==> config.mk <==
export PLATFORM = ihp-sg13g2
export DESIGN_NAME = kpn_delay_channel
export DESIGN_NICKNAME = d
export VERILOG_FILES = /design/src/rtl/kpn_pkg.sv /design/src/rtl/kpn_sync_fifo.sv /design/src/rtl/kpn_delay_channel.sv
export SDC_FILE = /design/constraint.sdc
export NUM_CORES = 1
export LEC_CHECK = 0
export ABC_AREA = 1
export BUFFER_PORTS_ARGS = -buffer_cell sg13g2_buf_2
export CORE_MARGIN = 20
export CORE_UTILIZATION = 59
export DETAILED_ROUTE_END_ITERATION = 12
export GPL_ROUTABILITY_DRIVEN = 0
export PLACE_DENSITY = 0.9
export SYNTH_ARGS = -nofsm -noshare
export SYNTH_HDL_FRONTEND = slang
export SYNTH_SLANG_ARGS = --single-unit
==> constraint.sdc <==
create_clock -name clk -period 1.05 [get_ports clk]
set_input_delay 0.105 -clock clk [delete_from_list [all_inputs] [get_ports clk]]
set_output_delay 0.105 -clock clk [all_outputs]
set_load 0.01 [all_outputs]
==> src/rtl/kpn_pkg.sv <==
// Shared constants and elaboration helpers for the KPN channel blocks.
package kpn_pkg;

    localparam int KPN_TOKEN_W = 16;

    // $clog2 that never returns 0, so a counter for a single value still gets a bit.
    function automatic int clog2_min1(input int n);
        return (n <= 2) ? 1 : $clog2(n);
    endfunction

endpackage

==> src/rtl/kpn_sync_fifo.sv <==
// First-word-fall-through synchronous FIFO; full/empty derive from the occupancy count.
module kpn_sync_fifo
    import kpn_pkg::*;
#(
    parameter int DATA_WIDTH = KPN_TOKEN_W,
    parameter int DEPTH      = 4,
    parameter int CNT_W      = $clog2(DEPTH + 1)
) (
    input  logic                  clk,
    input  logic                  rst_n,
    input  logic                  clear,
    input  logic                  push,
    input  logic                  pop,
    input  logic [DATA_WIDTH-1:0] wdata,
    output logic [DATA_WIDTH-1:0] rdata,
    output logic                  full,
    output logic                  empty,
    output logic [CNT_W-1:0]      count
);

    localparam int PTR_W = clog2_min1(DEPTH);

    logic [DATA_WIDTH-1:0] r_mem [DEPTH];
    logic [PTR_W-1:0]      r_wr_ptr;
    logic [PTR_W-1:0]      r_rd_ptr;
    logic [CNT_W-1:0]      r_count;
    logic                  w_do_push;
    logic                  w_do_pop;

    assign full      = (r_count == CNT_W'(DEPTH));
    assign empty     = (r_count == '0);
    assign count     = r_count;
    assign rdata     = r_mem[r_rd_ptr];
    assign w_do_push = push && !full;
    assign w_do_pop  = pop && !empty;

    // Storage carries no reset; only the pointers and count define validity.
    always_ff @(posedge clk) begin
        if (w_do_push) begin
            r_mem[r_wr_ptr] <= wdata;
        end
    end

    always_ff @(posedge clk) begin
        if (!rst_n || clear) begin
            r_wr_ptr <= '0;
            r_rd_ptr <= '0;
            r_count  <= '0;
        end else begin
            if (w_do_push) begin
                r_wr_ptr <= r_wr_ptr + PTR_W'(1);
            end
            if (w_do_pop) begin
                r_rd_ptr <= r_rd_ptr + PTR_W'(1);
            end
            case ({w_do_push, w_do_pop})
                2'b10:   r_count <= r_count + CNT_W'(1);
                2'b01:   r_count <= r_count - CNT_W'(1);
                default: r_count <= r_count;
            endcase
        end
    end

endmodule

==> src/rtl/kpn_delay_channel.sv <==
// KPN delay element: emits DELAY_NUMBER copies of INIT_VALUE, then forwards
// input tokens in order through a FWFT FIFO with valid/ready on both sides.
module kpn_delay_channel
    import kpn_pkg::*;
#(
    parameter int                    DATA_WIDTH   = KPN_TOKEN_W,
    parameter int                    DELAY_NUMBER = 1,
    parameter logic [DATA_WIDTH-1:0] INIT_VALUE   = '0,
    parameter int                    DEPTH        = 4,
    parameter int                    CNT_W        = $clog2(DEPTH + 1)
) (
    input  logic                  clk,
    input  logic                  rst_n,
    input  logic                  restart,
    input  logic [DATA_WIDTH-1:0] in_data,
    input  logic                  in_valid,
    output logic                  in_ready,
    output logic [DATA_WIDTH-1:0] out_data,
    output logic                  out_valid,
    input  logic                  out_ready,
    output logic [CNT_W-1:0]      fifo_count,
    output logic                  init_done
);

    localparam int                INIT_W    = clog2_min1(DELAY_NUMBER + 1);
    localparam logic [INIT_W-1:0] INIT_LOAD = INIT_W'(DELAY_NUMBER);

    logic [INIT_W-1:0]     r_init_cnt;
    logic [DATA_WIDTH-1:0] r_last;
    logic                  w_init_phase;
    logic                  w_full;
    logic                  w_empty;
    logic [DATA_WIDTH-1:0] w_fifo_rdata;
    logic                  w_out_fire;
    logic                  w_push;
    logic                  w_fifo_pop;
    logic                  w_init_pop;

    assign w_init_phase = (r_init_cnt != '0);
    assign init_done    = !w_init_phase;

    // in_ready looks only at the FIFO state, never at out_ready.
    assign in_ready   = !w_full;
    assign out_valid  = w_init_phase || !w_empty;
    assign w_out_fire = out_valid && out_ready;

    // A restart cycle swallows any transfer on either side.
    assign w_push     = in_valid && !w_full && !restart;
    assign w_fifo_pop = w_out_fire && !w_init_phase && !restart;
    assign w_init_pop = w_out_fire && w_init_phase && !restart;

    kpn_sync_fifo #(
        .DATA_WIDTH (DATA_WIDTH),
        .DEPTH      (DEPTH),
        .CNT_W      (CNT_W)
    ) u_fifo (
        .clk   (clk),
        .rst_n (rst_n),
        .clear (restart),
        .push  (w_push),
        .pop   (w_fifo_pop),
        .wdata (in_data),
        .rdata (w_fifo_rdata),
        .full  (w_full),
        .empty (w_empty),
        .count (fifo_count)
    );

    always_ff @(posedge clk) begin
        if (!rst_n || restart) begin
            r_init_cnt <= INIT_LOAD;
        end else if (w_init_pop) begin
            r_init_cnt <= r_init_cnt - INIT_W'(1);
        end
    end

    // Last token delivered, so out_data holds steady while the FIFO is empty.
    always_ff @(posedge clk) begin
        if (!rst_n || restart) begin
            r_last <= '0;
        end else if (w_fifo_pop) begin
            r_last <= w_fifo_rdata;
        end
    end

    always_comb begin
        out_data = r_last;
        if (w_init_phase) begin
            out_data = INIT_VALUE;
        end else if (!w_empty) begin
            out_data = w_fifo_rdata;
        end
    end

endmodule

Word-level counts from Yosys, hierarchy flattened
Memories as Yosys holds them, arrays and structs flattened. A register that Yosys moved wholly into a read port is not among the register bits.
Cells that the tools add are included.
- add/sub/neg operators: 5
- equal/unequal tests: 3
- muxes and demuxes: 7
- reductions and logical operators: 18
- operators with widths (kind ; number):
    $mux 16 ; 2
    $logic_and 1x1->1 ; 9
    $pmux 3 s2 ; 1
    $logic_not 1->1 ; 5
    $add 2x1->2 const B ; 2
    $mux 2 ; 2
    $add 3x1->3 const B ; 1
    $eq 3x3->1 const B ; 1
    $logic_not 3->1 ; 1
    $sub 3x1->3 const B ; 1
    $eq 2x1->1 const B ; 1
    $eq 2x2->1 const B ; 1
    $logic_or 1x1->1 ; 2
    $mux 1 ; 2
    $reduce_bool 2->1 ; 1
    $sub 1x1->1 const B ; 1
- register bits after elaboration: 24
- RAM bits: 64
- bits of input ports: 21
- output and inout bits: 22
- logic and storage cells: 39
- memories kept: 1
- memories (memory ; depth ; bits a word ; rd ports ; clocked after memory_dff ; wr ports ; RTL line ; source):
    u_fifo.r_mem ; 4 ; 16 ; 1 ; 1 ; 1 ; kpn_sync_fifo.sv:23 ; logic [DATA_WIDTH-1:0] r_mem [DEPTH];

Logic depth before layout (Yosys ltp)
Gate-level depths: netlist of the first run.
- depth after elaboration: 9
- gate-level depth with buffers: 10
- gate-level depth less buffers: 10

Modules after synthesis
Synthesis of the first run repeated with hierarchy kept, for this count alone.
- cell total of the unflattened synthesis: 540
- area total of the unflattened synthesis: 8106.1 um^2
- modules (own cells, without submodules) (module ; instances ; cells an instance ; area an instance (um^2) ; sequential area each (um^2)):
    kpn_sync_fifo ; 1 ; 375 ; 6146.6 ; 3576.2
    kpn_delay_channel ; 1 ; 165 ; 1959.6 ; 832.8

Worst setup path after synthesis of the first run
Ideal clock, no wire load.
- path type: register to register
- start: register u_fifo.r_count[0] (netlist: u_fifo.count[0])
- end: register u_fifo.r_count[2] (netlist: u_fifo.count[2])
- library setup time: 0.120 ns
- arrival: 0.906 ns
- data required time: 0.930 ns
- setup slack: 0.024 ns
- stages on the path, launching flop included: 10
- path buffers: 0
- clock period less this slack: 1.026 ns
- cell sequence: dfrbpq_1 > nor2_2 > nand2_2 > nand3_1 > nor2_2 > nand2_1 > nand2_1 > nand2_1 > nand2_1 > nor2b_2
- longest elaborated chain between the ends: 9
- elaborated cells between the ends (all ways): 18
- classes of those cells: 2 x add/sub; 3 x eq/ne; 1 x mux; 12 x reduce/logical
- ends and longest elaborated chain (item ; RTL line ; source):
    from (decl) ; kpn_sync_fifo.sv:26 ; logic [CNT_W-1:0] r_count;
    from (signal assigned) ; kpn_sync_fifo.sv:57 ; 2'b10: r_count <= r_count + CNT_W'(1);
    from (signal assigned) ; kpn_sync_fifo.sv:58 ; 2'b01: r_count <= r_count - CNT_W'(1);
    from (signal assigned) ; kpn_sync_fifo.sv:59 ; default: r_count <= r_count;
    $logic_not 3->1 ; kpn_sync_fifo.sv:31 ; assign empty = (r_count == '0);
    $logic_not 1->1 ; kpn_sync_fifo.sv:35, kpn_delay_channel.sv:44 ;
    $logic_or 1x1->1 ; kpn_delay_channel.sv:44 ; assign out_valid = w_init_phase || !w_empty;
    $logic_and 1x1->1 ; kpn_delay_channel.sv:45 ; assign w_out_fire = out_valid && out_ready;
    $logic_and 1x1->1 (2 in a row) ; kpn_delay_channel.sv:49 ; assign w_fifo_pop = w_out_fire && !w_init_phase && !restart;
    $logic_and 1x1->1 ; kpn_sync_fifo.sv:35 ; assign w_do_pop = pop && !empty;
    $eq 2x1->1 or $eq 2x2->1 (tied branches) ; kpn_sync_fifo.sv:56 ; case ({w_do_push, w_do_pop})
    $pmux 3 s2 or $reduce_bool 2->1 (tied branches) ; - ;
Parallel ways exist; a longest one is shown, timed or not.
A chain may end at the register's enable or synchronous reset.

==> metrics.cfg, run 1 <==
[floorplan]
start_util = 0.625
die_area_um2 = 24300
coreArea_um2 = 12700
die_height_um = 156
num_rows = 29
die-width_um = 156
ios = 43
taps = 0

[critical_path]
crit_path_top_delay_cell = dfrbpq_2
crit_fanout = 8
crit_path_start_kind = flop
cp_data_required_time_ns = 0.94
arrival_ns = 1.50
critPathKind = flop to output port
worstSetupEndpointType = output port
cp_num_buf_inv = 3
crit_path_max_incr_delay_ns = 0.24
path_delay_family = compound AO/OA/AOI/OAI gates
cp_cell_sequence = buf_8 > buf_8 > a21oi_1 > o21ai_1 > nand2_2 > o21ai_1 > buf_2

[logic_synthesis]
ys_ff_latch = 90
synth.avg_cell_area_um2 = 15.3
synth_top_area_share = 0.556
synth_flop_cell = dfrbpq_1
syn_inst = 517
syn-cell-area_um2 = 7930
synth_common_cells = o21ai_1 (133), nand2_1 (119), dfrbpq_1 (90)
yosys-top-cells-area = dfrbpq_1 (56%), o21ai_1 (15%), nand2_1 (11%)
ys_warn_count = 1
yosys.cell_count.top_type = o21ai_1
yosys.area.top_type = dfrbpq_1
ys_types = 20
ys_seq_area_frac = 0.556

[route]
drc_errors = 0
wl_metal4_mm = 6.38
drt-metal2-wl_mm = 12.6
drt_wl_total_mm = 31.0
drtIter0Drc = 796
routed-via-count = 5691
dr_wl_metal3_mm = 11.8
routed_via_density = 7.37
postRouteAntennaNets = 0
drt-wirelength-per-cell_um = 40.1
dr.pass1.iters = 4

[cts]
htree_levels = 4
cts_buffers = 17
cts_tree = done
insertion_delay_ns = 0.35
clockBufferDepth = 2
root_buffer = buf_4
cts.sinks = 90
clk_transition_reported_paths_ns = 0.04

[power]
p_leak_uw = 0.199
p_clk_frac = 0.271
power.density_nw_per_um2 = 695
power_uw = 8280
p_seq_frac = 0.623
switching_power_uw = 1800
internal_power_uw = 6480
irDropWorstVdd_mv = 8.29
swShare = 0.217
p_comb_frac = 0.106

[placed_design]
hpwl_mm = 11.6
io_buffer_count = 42
post_dp_cell_area_um2 = 9220

[sta]
setup_violations = 105
final_hold_viol_count = 0
tightest_slew_ns = 0.234
drv_slew = 0
relSlewSlack = 0.906
fmaxAchievable_ghz = 0.623
grt_setup_unrepaired = true
post-route-period-util = 1.53
clock_skew_ns = 0.0101
setup_slack_ns = -0.556
drv_fanout = 1
min_period_ns = 1.61

[global_route]
grt_pass1_vias = 4720
grt_use_total = 0.133
antenna_found_initial = 0
grt_start_max_net_pins = 17
grt_remaining_overflow = 0
grt_pass1_wl_mm = 35.0

[worst_hold_path]
holdCritPathClass = input port to flop

[final_layout]
syn_to_final_growth_pct = 50.3
fin_area_um2 = 11900
fillCellCount = 209
multiInputGateArea_um2 = 3190
drive_gt1_frac = 0.320
finalNetCount = 789
seq_area_um2 = 4420
insertedDiodeCount = 0

[outcome]
outcome = finished with violations
violations = max-fanout violations, negative setup slack

[flow_run]
maxCapViolations = 0

[cell families (layout without fill, tap and decap cells)]
family,count (synthesis),count (layout),synth area share
compound gates,168,168,0.192
simple gates,167,167,0.164
buf+inv,91,257,0.0865
flops,90,90,0.556
other cells,1,90,0.000916
[registers in the layout, summed over array words and instances (netlist names), named ones only]
signal,count
r_last,16
r_init_cnt,1
u_fifo.r_wr_ptr,2
u_fifo.r_rd_ptr,2
u_fifo.r_mem,64
u_fifo.count,3
[power groups by stage]
stage	combinational [uW]	clock (uW)	sequential, uW
final	880	2240	5160
after global routing	912	2330	5160
after CTS	568	2060	5090
after detailed placement	452	0	5130
after global placement	424	0	5120
after floorplan	310	0	5100
[per-stage QoR]
step | TNS, ns | utilization | instances | setup slack, ns | hold WS, ns
final | -26.84 | 0.939 | 772 | -0.556 | 0.00737
after global routing | -31.96 | 0.939 | 772 | -0.602 | -0.00359
after detailed placement | -0.815 | 0.727 | 675 | -0.0698 | 0.255
after floorplan | 0 | - | 606 | 0.0242 | 0.179
after global placement | 0 | 0.727 | 675 | 0.00811 | 0.251
after CTS | -11.10 | 0.860 | 753 | -0.271 | 0.00203
[layout by cell type (no fill, tap or decap)]
cell and instances:
a21oi_2 22, nor2b_1 1, buf_2 57, o21ai_1 133, inv_2 4, nand2_1 63, buf_4 5, inv_8 1
nand2_2 63, dfrbpq_1 85, inv_1 59, buf_16 22, buf_8 51, nand3_1 6, dfrbpq_2 5, dlygate4sd3_1 7
tiehi 90, nor2_1 18, nor2_2 7, nor2b_2 3, a21oi_1 13, buf_1 49, nor3_2 5, inv_4 2
and2_1 1
[final cells by class]
type,count,share of cell area
sequential,90,0.371
multi-input combinational,335,0.268
timing repair buffer,174,0.241
tie,90,0.0549
clock buffer,17,0.0329
inverter,60,0.0300
clock inverter,6,0.00274
[worst paths after layout]
kind | start | cells past startpoint | end | slack (ns)
min reg2reg | u_fifo.r_mem[2][4] | 2 | u_fifo.r_mem[2][4] | 0.30
max reg2reg | flop | 15 | r_last[5] | -0.55
min | in_data[14] | 3 | u_fifo.r_mem[1][14] | 0.007
max | flop | 7 | out_data[4] | -0.56
[layer usage]
metal   GRT usage  up-vias  part of all wire
Metal1          -     2170                 -
Metal4     0.0357       56              0.21
Metal3      0.171      785              0.38
Metal2      0.353     2680              0.41
Metal5          0        -            0.0071
[tightest hold or removal path, stage by stage]
cell and delay (ns):
buf_2 0.06, inv_1 0.08, o21ai_1 0.08
[timing repair]
action / 4_1_cts / 5_1_grt
hold buffers: 5 / 2
pin swaps: 35 / 56
setup buffers: 52 / 27
endpoints found under the setup margin: 55 / 107
resized for setup: 121 / 113
endpoints found under the hold margin: 13 / 2
(Power assumes the default switching activity.)
==> inputs of run 2 (changes only) <==
--- a/config.mk
+++ b/config.mk
@@ -12,6 +12,8 @@
 export DETAILED_ROUTE_END_ITERATION = 12
 export GPL_ROUTABILITY_DRIVEN = 0
 export PLACE_DENSITY = 0.9
+export SLEW_MARGIN = 20
 export SYNTH_ARGS = -nofsm -noshare
 export SYNTH_HDL_FRONTEND = slang
+export SYNTH_HIERARCHICAL = 1
 export SYNTH_SLANG_ARGS = --single-unit
==> run 2 against run 1 <==
- the flow still finishes with violations (max-fanout violations, negative setup slack)
- area after synthesis is 2.3% higher
- sequential share of layout area is 1.1 points lower
- utilization is 1.1 points lower
- wire length hardly changed
- die area is 1.7% higher
- via count is 0.95% higher
- final area is 3.1% higher
- clock skew is 0.0039 ns lower
- clock power is 6% higher
- first-iteration DRC count is 9.5% lower
- non-clock buffer count is 15 higher
- combinational power is 2.7% lower
- critical path type is now flop to flop
- largest cell class unchanged
- largest power group unchanged
==> metrics.cfg, run 2 <==
[outcome]
outcome = finished with violations
violations = max-fanout violations, negative setup slack

[final_layout]
layout_common_cells = nand2_1 (103), tiehi (90), dfrbpq_1 (85)
drive_gt1_frac = 0.308  ; -0.0119
fin_area_um2 = 12300  ; +3.1%
regMostFlops = u_fifo/r_mem
syn_to_final_growth_pct = 51.4
fin_util = 0.928  ; -0.0111
fillCellCount = 238  ; +14%
finalNetCount = 826  ; +4.7%
largest_register_ffs = 64  ; unchanged
layout_commonest_cell = nand2_1
seq_area_um2 = 4420  ; unchanged
insertedDiodeCount = 0  ; unchanged
multiInputGateArea_um2 = 3330  ; +4.6%

[sta]
post-route-period-util = 1.58  ; +0.0529
grt_setup_unrepaired = true
setup_slack_ns = -0.611  ; -0.0555 ns
fmaxAchievable_ghz = 0.602  ; -3.3%
tightest_slew_ns = 0.294  ; +0.0596 ns
relSlewSlack = 0.883  ; -0.0238
hold-worst-slack_ns = 0.0253  ; +0.0179 ns
final_hold_viol_count = 0  ; unchanged
min_period_ns = 1.66  ; +0.0555 ns
drv_slew = 0  ; unchanged
setup_violations = 107  ; +1.9%
setup-tns-final_ns = -33.98  ; -7.14 ns
drv_fanout = 1  ; unchanged
clock_skew_ns = 0.00627  ; -0.00386 ns

[route]
postRouteAntennaNets = 0  ; unchanged
drt-wirelength-per-cell_um = 37.9  ; -5.7%
wl_metal4_mm = 7.11  ; +12%
drc_errors = 0  ; unchanged
routed_via_density = 7.02  ; -4.7%
drt-metal2-wl_mm = 12.5  ; -0.63%
drtIter0Drc = 720  ; -9.5%
dr.pass1.iters = 5  ; +1
drt_wl_total_mm = 31.0  ; about the same
routed-via-count = 5745  ; +0.95%
dr_wl_metal3_mm = 11.1  ; -5.5%

[logic_synthesis]
yosys.cell_count.top_type = nand2_1
synth_flop_cell = dfrbpq_1
ys_seq_area_frac = 0.544  ; -0.0124
syn_inst = 540  ; +4.4%
synth_top_area_share = 0.544  ; -0.0124
yosys-top-cells-area = dfrbpq_1 (54%), nand2_1 (14%), o21ai_1 (9.3%)
yosys.area.top_type = dfrbpq_1
synth.avg_cell_area_um2 = 15.0  ; -2.1%
syn-cell-area_um2 = 8110  ; +2.3%
ys_ff_latch = 90  ; unchanged
synth_common_cells = nand2_1 (154), dfrbpq_1 (90), o21ai_1 (83)
ys_types = 21  ; +5.0%
ys_warn_count = 4  ; +3

[cts]
root_buffer = buf_4
cts_tree = done
clk_transition_reported_paths_ns = 0.04  ; about the same
clockBufferDepth = 2  ; unchanged
htree_levels = 4  ; unchanged
cts.sinks = 90  ; unchanged
cts_buffers = 17  ; unchanged
insertion_delay_ns = 0.35  ; about the same

[floorplan]
coreArea_um2 = 13200  ; +4.3%
die_area_um2 = 24700  ; +1.7%
start_util = 0.613  ; -0.0121
num_rows = 30  ; +3.4%
taps = 0  ; unchanged
die_height_um = 157  ; +0.85%
die-width_um = 157  ; +0.85%
ios = 43  ; unchanged

[placed_design]
place_ws_ns = -0.104  ; -0.0337 ns
io_buffer_count = 42  ; unchanged
post_dp_cell_area_um2 = 9560  ; +3.7%
hpwl_mm = 12.4  ; +7.0%

[power]
power.density_nw_per_um2 = 679  ; -2.4%
irDropWorstVdd_mv = 24.6  ; +200%
p_leak_uw = 0.209  ; +5.2%

[critical_path]
cp_cell_sequence = inv_4 > buf_1 > nand2_1 > a22oi_1 > buf_1 > buf_1 > buf_1 > buf_1 > buf_1 > inv_1 > nand3_1 > nand2_1 > nor2b_1
worstSetupEndpointType = flop
crit_fanout = 8  ; unchanged
cp_num_buf_inv = 8  ; +5
crit_path_max_incr_delay_ns = 0.22  ; -0.02 ns
crit_path_start_kind = flop
cp_data_required_time_ns = 1.26  ; +0.32 ns
crit_path_top_delay_cell = dfrbpq_2
arrival_ns = 1.87  ; +0.37 ns
critPathKind = flop to flop
path_delay_family = buffers and inverters
cpMostUsedCell = buf_1

[global_route]
grt_pass1_vias = 4917  ; +4.2%
grt_pass1_wl_mm = 36.6  ; +4.4%
grt_start_max_net_pins = 17  ; unchanged
grt_use_total = 0.136  ; +0.00296
antenna_found_initial = 0  ; unchanged
grt_remaining_overflow = 0  ; unchanged

[flow_run]
maxCapViolations = 0  ; unchanged

[worst_hold_path]
holdCritPathClass = input port to flop

-- run 2: cell count changes after synthesis, sizes merged, moves of 2 or more --
cell | previous run | this run
nor2 | 25 | 10
inv | 60 | 65
nand3 | 6 | 20
o21ai | 133 | 83
nand2 | 126 | 161
nor2b | 4 | 20
a21oi | 35 | 37
a22oi | 0 | 16
nor3 | 5 | 3
-- run 2: final timing paths --
kind	start	to	slack (ns)	cells past startpoint
worst min-delay path	in_data[14]	u_fifo/r_mem[0][14]	0.03	3
worst max register to register	flop	r_last[12]	-0.61	13
worst min register to register	u_fifo/r_mem[3][10]	u_fifo/r_mem[3][10]	0.31	2
worst max-delay path	flop	r_last[12]	-0.61	13
-- run 2: what timing repair did --
action | CTS | global route
setup endpoints to repair | 99 | 107
hold buffers | 2 | 3
endpoints found under the hold margin | 4 | 6
pin swaps | 35 | 41
setup buffers | 50 | 34
resized for setup | 113 | 115
-- run 2: cell type report --
class,instances,share of cell area
clock buffer,26,0.0373
clock inverter,6,0.00266
inverter,65,0.0312
multi-input combinational,352,0.271
sequential,90,0.360
tie,90,0.0532
timing repair buffer,189,0.244
-- run 2: kinds of logic (layout without fill, tap and decap cells) --
logic type,Yosys count,after routing,share of synthesized area
AOI/OAI and AO/OA,136,136,0.156
xor gates and xnor gates,2,2,0.00358
buffers and inverters,96,286,0.0877
DFF,90,90,0.544
other,2,90,0.00179
and+or+nand+nor,214,214,0.207
-- run 2: worst reg2reg max path: stages, from the launching register on --
cell and delay (ns):
dfrbpq_2 0.22, inv_4 0.09, buf_1 0.14, nand2_1 0.12
a22oi_1 0.22, buf_1 0.13, buf_1 0.07, buf_1 0.07
buf_1 0.08, buf_1 0.08, inv_1 0.05, nand3_1 0.06
nand2_1 0.09, nor2b_1 0.11
-- run 2: stage by stage --
| stage | instances | power [uW] |
|---|---|---|
| floorplan | 628 | 5380 |
| global placement | 710 | 5510 |
| detailed placement | 710 | 5550 |
| CTS | 791 | 7820 |
| global route | 818 | 8450 |
| finish | 818 | 8330 |
-- run 2: per-layer routing --
metal   track usage  vias up  share of wire
Metal4       0.0365       53           0.23
Metal3        0.169      793           0.36
Metal5     0.000146        -         0.0066
Metal2        0.368     2637           0.40
Metal1            -     2262              -
-- run 2: power breakdown --
group	switching, uW	internal, uW
logic	519	337
clock network	1100	1270
registers	153	4950
==> inputs of run 3 (changes only) <==
--- a/config.mk
+++ b/config.mk
@@ -8,10 +8,12 @@
 export ABC_AREA = 1
 export BUFFER_PORTS_ARGS = -buffer_cell sg13g2_buf_2
 export CORE_MARGIN = 20
-export CORE_UTILIZATION = 59
+export CORE_UTILIZATION = 60
+export CTS_CLUSTER_DIAMETER = 50
 export DETAILED_ROUTE_END_ITERATION = 12
 export GPL_ROUTABILITY_DRIVEN = 0
-export PLACE_DENSITY = 0.9
+export PLACE_DENSITY = 0.91
+export RECOVER_POWER = 100
 export SLEW_MARGIN = 20
 export SYNTH_ARGS = -nofsm -noshare
 export SYNTH_HDL_FRONTEND = slang
==> constraint.sdc (replaced) <==
create_clock -name clk -period 2 [get_ports clk]
set_input_delay 0.2 -clock clk [delete_from_list [all_inputs] [get_ports clk]]
set_output_delay 0.2 -clock clk [all_outputs]
set_load 0.01 [all_outputs]
==> run 3 against run 2 <==
- the flow finishes with violations (max-fanout violations)
- largest power group unchanged
- via count down 31%
- final cell count down 13%
- worst hold slack better by 0.070 ns
- worst setup slack better by 0.81 ns
- critical path depth down 5
- count of clock-buffer cells in the layout down 9
- highest routed layer unchanged
- critical endpoint is now out_data[15]
- global-route usage down 5.2 points
- combinational power down 73%
- final area down 23%
==> metrics.cfg, run 3 (synthesis results as in run 2) <==
[sta]
fmaxAchievable_ghz = 0.557
grt_setup_unrepaired = false
tightest_slew_ns = 0.388  ; +0.0936 ns
relSlewSlack = 0.845  ; -0.0373
final_hold_viol_count = 0  ; unchanged
clock_skew_ns = 0.00563  ; -0.000640 ns
setup_slack_ns = 0.203  ; +0.815 ns
setup-tns-final_ns = 0  ; +33.98 ns
drv_slew = 0  ; unchanged
min_period_ns = 1.80
drv_fanout = 1  ; unchanged
setup_violations = 0  ; -100%
post-route-period-util = 0.898

[final_layout]
finalNetCount = 727  ; -12%
layout_commonest_cell = nand2_1
drive_gt1_frac = 0.0620  ; -0.246
multiInputGateArea_um2 = 2940  ; -12%
fin_area_um2 = 9490  ; -23%
regMostFlops = u_fifo/r_mem
insertedDiodeCount = 0  ; unchanged
fillCellCount = 581  ; +140%
largest_register_ffs = 64  ; unchanged
seq_area_um2 = 4410  ; -0.21%
syn_to_final_growth_pct = 17.0
final_cells = 710  ; -13%
layout_common_cells = nand2_1 (161), dfrbpq_1 (90), tiehi (90)

[floorplan]
start_util = 0.618  ; +0.00509
die_height_um = 156  ; -0.63%
coreArea_um2 = 13100  ; -0.82%
num_rows = 30  ; unchanged
die-width_um = 156  ; -0.63%
ios = 43  ; unchanged
taps = 0  ; unchanged
die_area_um2 = 24400  ; -1.2%

[placed_design]
post_dp_cell_area_um2 = 9110  ; -4.7%
dp_cells = 686  ; -3.4%
hpwl_mm = 11.4  ; -8.1%
place_ws_ns = 0.348  ; +0.452 ns
io_buffer_count = 42  ; unchanged

[cts]
root_buffer = buf_4
cts_buffers = 17  ; unchanged
clockBufferDepth = 2  ; unchanged
cts_hold_buffers = 1  ; -1
clk_transition_reported_paths_ns = 0.03  ; about the same
htree_levels = 4  ; unchanged
cts.sinks = 90  ; unchanged
insertion_delay_ns = 0.34  ; about the same
cts_setup_buffers = 0  ; -100%
cts_tree = done
cts_resized = 0  ; -100%

[critical_path]
cp_data_required_time_ns = 1.80  ; +0.54 ns
crit_fanout = 8  ; unchanged
crit_path_max_incr_delay_ns = 0.25  ; +0.03 ns
crit_path_start_kind = flop
path_delay_family = buffers and inverters
crit_path_top_delay_cell = dfrbpq_1
arrival_ns = 1.60  ; -0.27 ns
cp_num_buf_inv = 4  ; -4
cp_cell_sequence = inv_1 > buf_1 > buf_1 > a21oi_1 > a22oi_1 > nand2_1 > o21ai_1 > buf_1
critPathKind = flop to output port
r2r_setup_slack_ns = 0.31  ; +0.92 ns
worstSetupEndpointType = output port
cpMostUsedCell = buf_1

[route]
wl_metal4_um = 741  ; -90%
dr.pass1.iters = 5  ; unchanged
drc_errors = 0  ; unchanged
drt-metal2-wl_mm = 7.83  ; -37%
routed_via_density = 5.55  ; -21%
routed-via-count = 3937  ; -31%
drt-wirelength-per-cell_um = 20.7  ; -45%
drtIter0Drc = 283  ; -61%
drt_wl_total_mm = 14.7  ; -52%
postRouteAntennaNets = 0  ; unchanged
dr_wl_metal3_mm = 6.13  ; -45%

[global_route]
grt_start_max_net_pins = 17  ; unchanged
grt_remaining_overflow = 0  ; unchanged
antenna_found_initial = 0  ; unchanged
grt_pass1_wl_mm = 23.5  ; -36%
grt_use_total = 0.0847  ; -0.0516
grt_pass1_vias = 3926  ; -20%

[power]
irDropWorstVdd_mv = 8.25  ; -66%
p_leak_uw = 0.281  ; +34%
power.density_nw_per_um2 = 414  ; -39%
power_uw = 3930  ; -53%

[worst_hold_path]
holdCritPathClass = input port to flop

[outcome]
outcome = finished with violations
violations = max-fanout violations

[flow_run]
maxCapViolations = 0  ; unchanged

[run 3: area by class of cell]
| type | instances | share of cell area |
|---|---|---|
| timing repair buffer | 90 | 0.0740 |
| inverter | 65 | 0.0373 |
| clock buffer | 17 | 0.0413 |
| clock inverter | 6 | 0.00344 |
| multi-input combinational | 352 | 0.310 |
| sequential | 90 | 0.465 |
| tie | 90 | 0.0689 |
[run 3: worst paths after layout]
| kind | startpoint | end | cells past startpoint |
|---|---|---|---|
| worst max-delay path | flop | out_data[15] | 8 |
| worst max register to register | u_fifo/count[0] | u_fifo/r_mem[3][4] | 10 |
| worst min-delay path | restart | r_init_cnt | 3 |
| worst min register to register | u_fifo/r_mem[1][3] | u_fifo/r_mem[1][3] | 2 |
[run 3: power breakdown]
| group | switching [uW] | total (uW) | internal (uW) |
|---|---|---|---|
| sequential | 49.4 | 2650 | 2600 |
| combinational | 148 | 230 | 81.1 |
| clock | 436 | 1050 | 612 |
[run 3: routing by layer]
metal / track usage / part of all wire / vias to the layer above
Metal5: 0 / 0.00095 / -
Metal4: 0.00343 / 0.050 / 2
Metal3: 0.122 / 0.42 / 137
Metal2: 0.227 / 0.53 / 1747
Metal1: - / - / 2051
[run 3: stage by stage]
step / hold slack (ns) / utilization
5_1_grt: 0.0861 / 0.723
6_report: 0.0951 / 0.723
3_3_place_gp: 0.277 / 0.694
4_1_cts: 0.0840 / 0.728
2_1_floorplan: 0.267 / -
3_5_place_dp: 0.282 / 0.694
[run 3: tightest hold or removal path, delay by kind of cell]
| family | cells | cell delay [ns] |
|---|---|---|
| buffers and inverters | 1 | 0.08 |
| AOI/OAI and AO/OA | 1 | 0.04 |
| and+or+nand+nor | 1 | 0.05 |
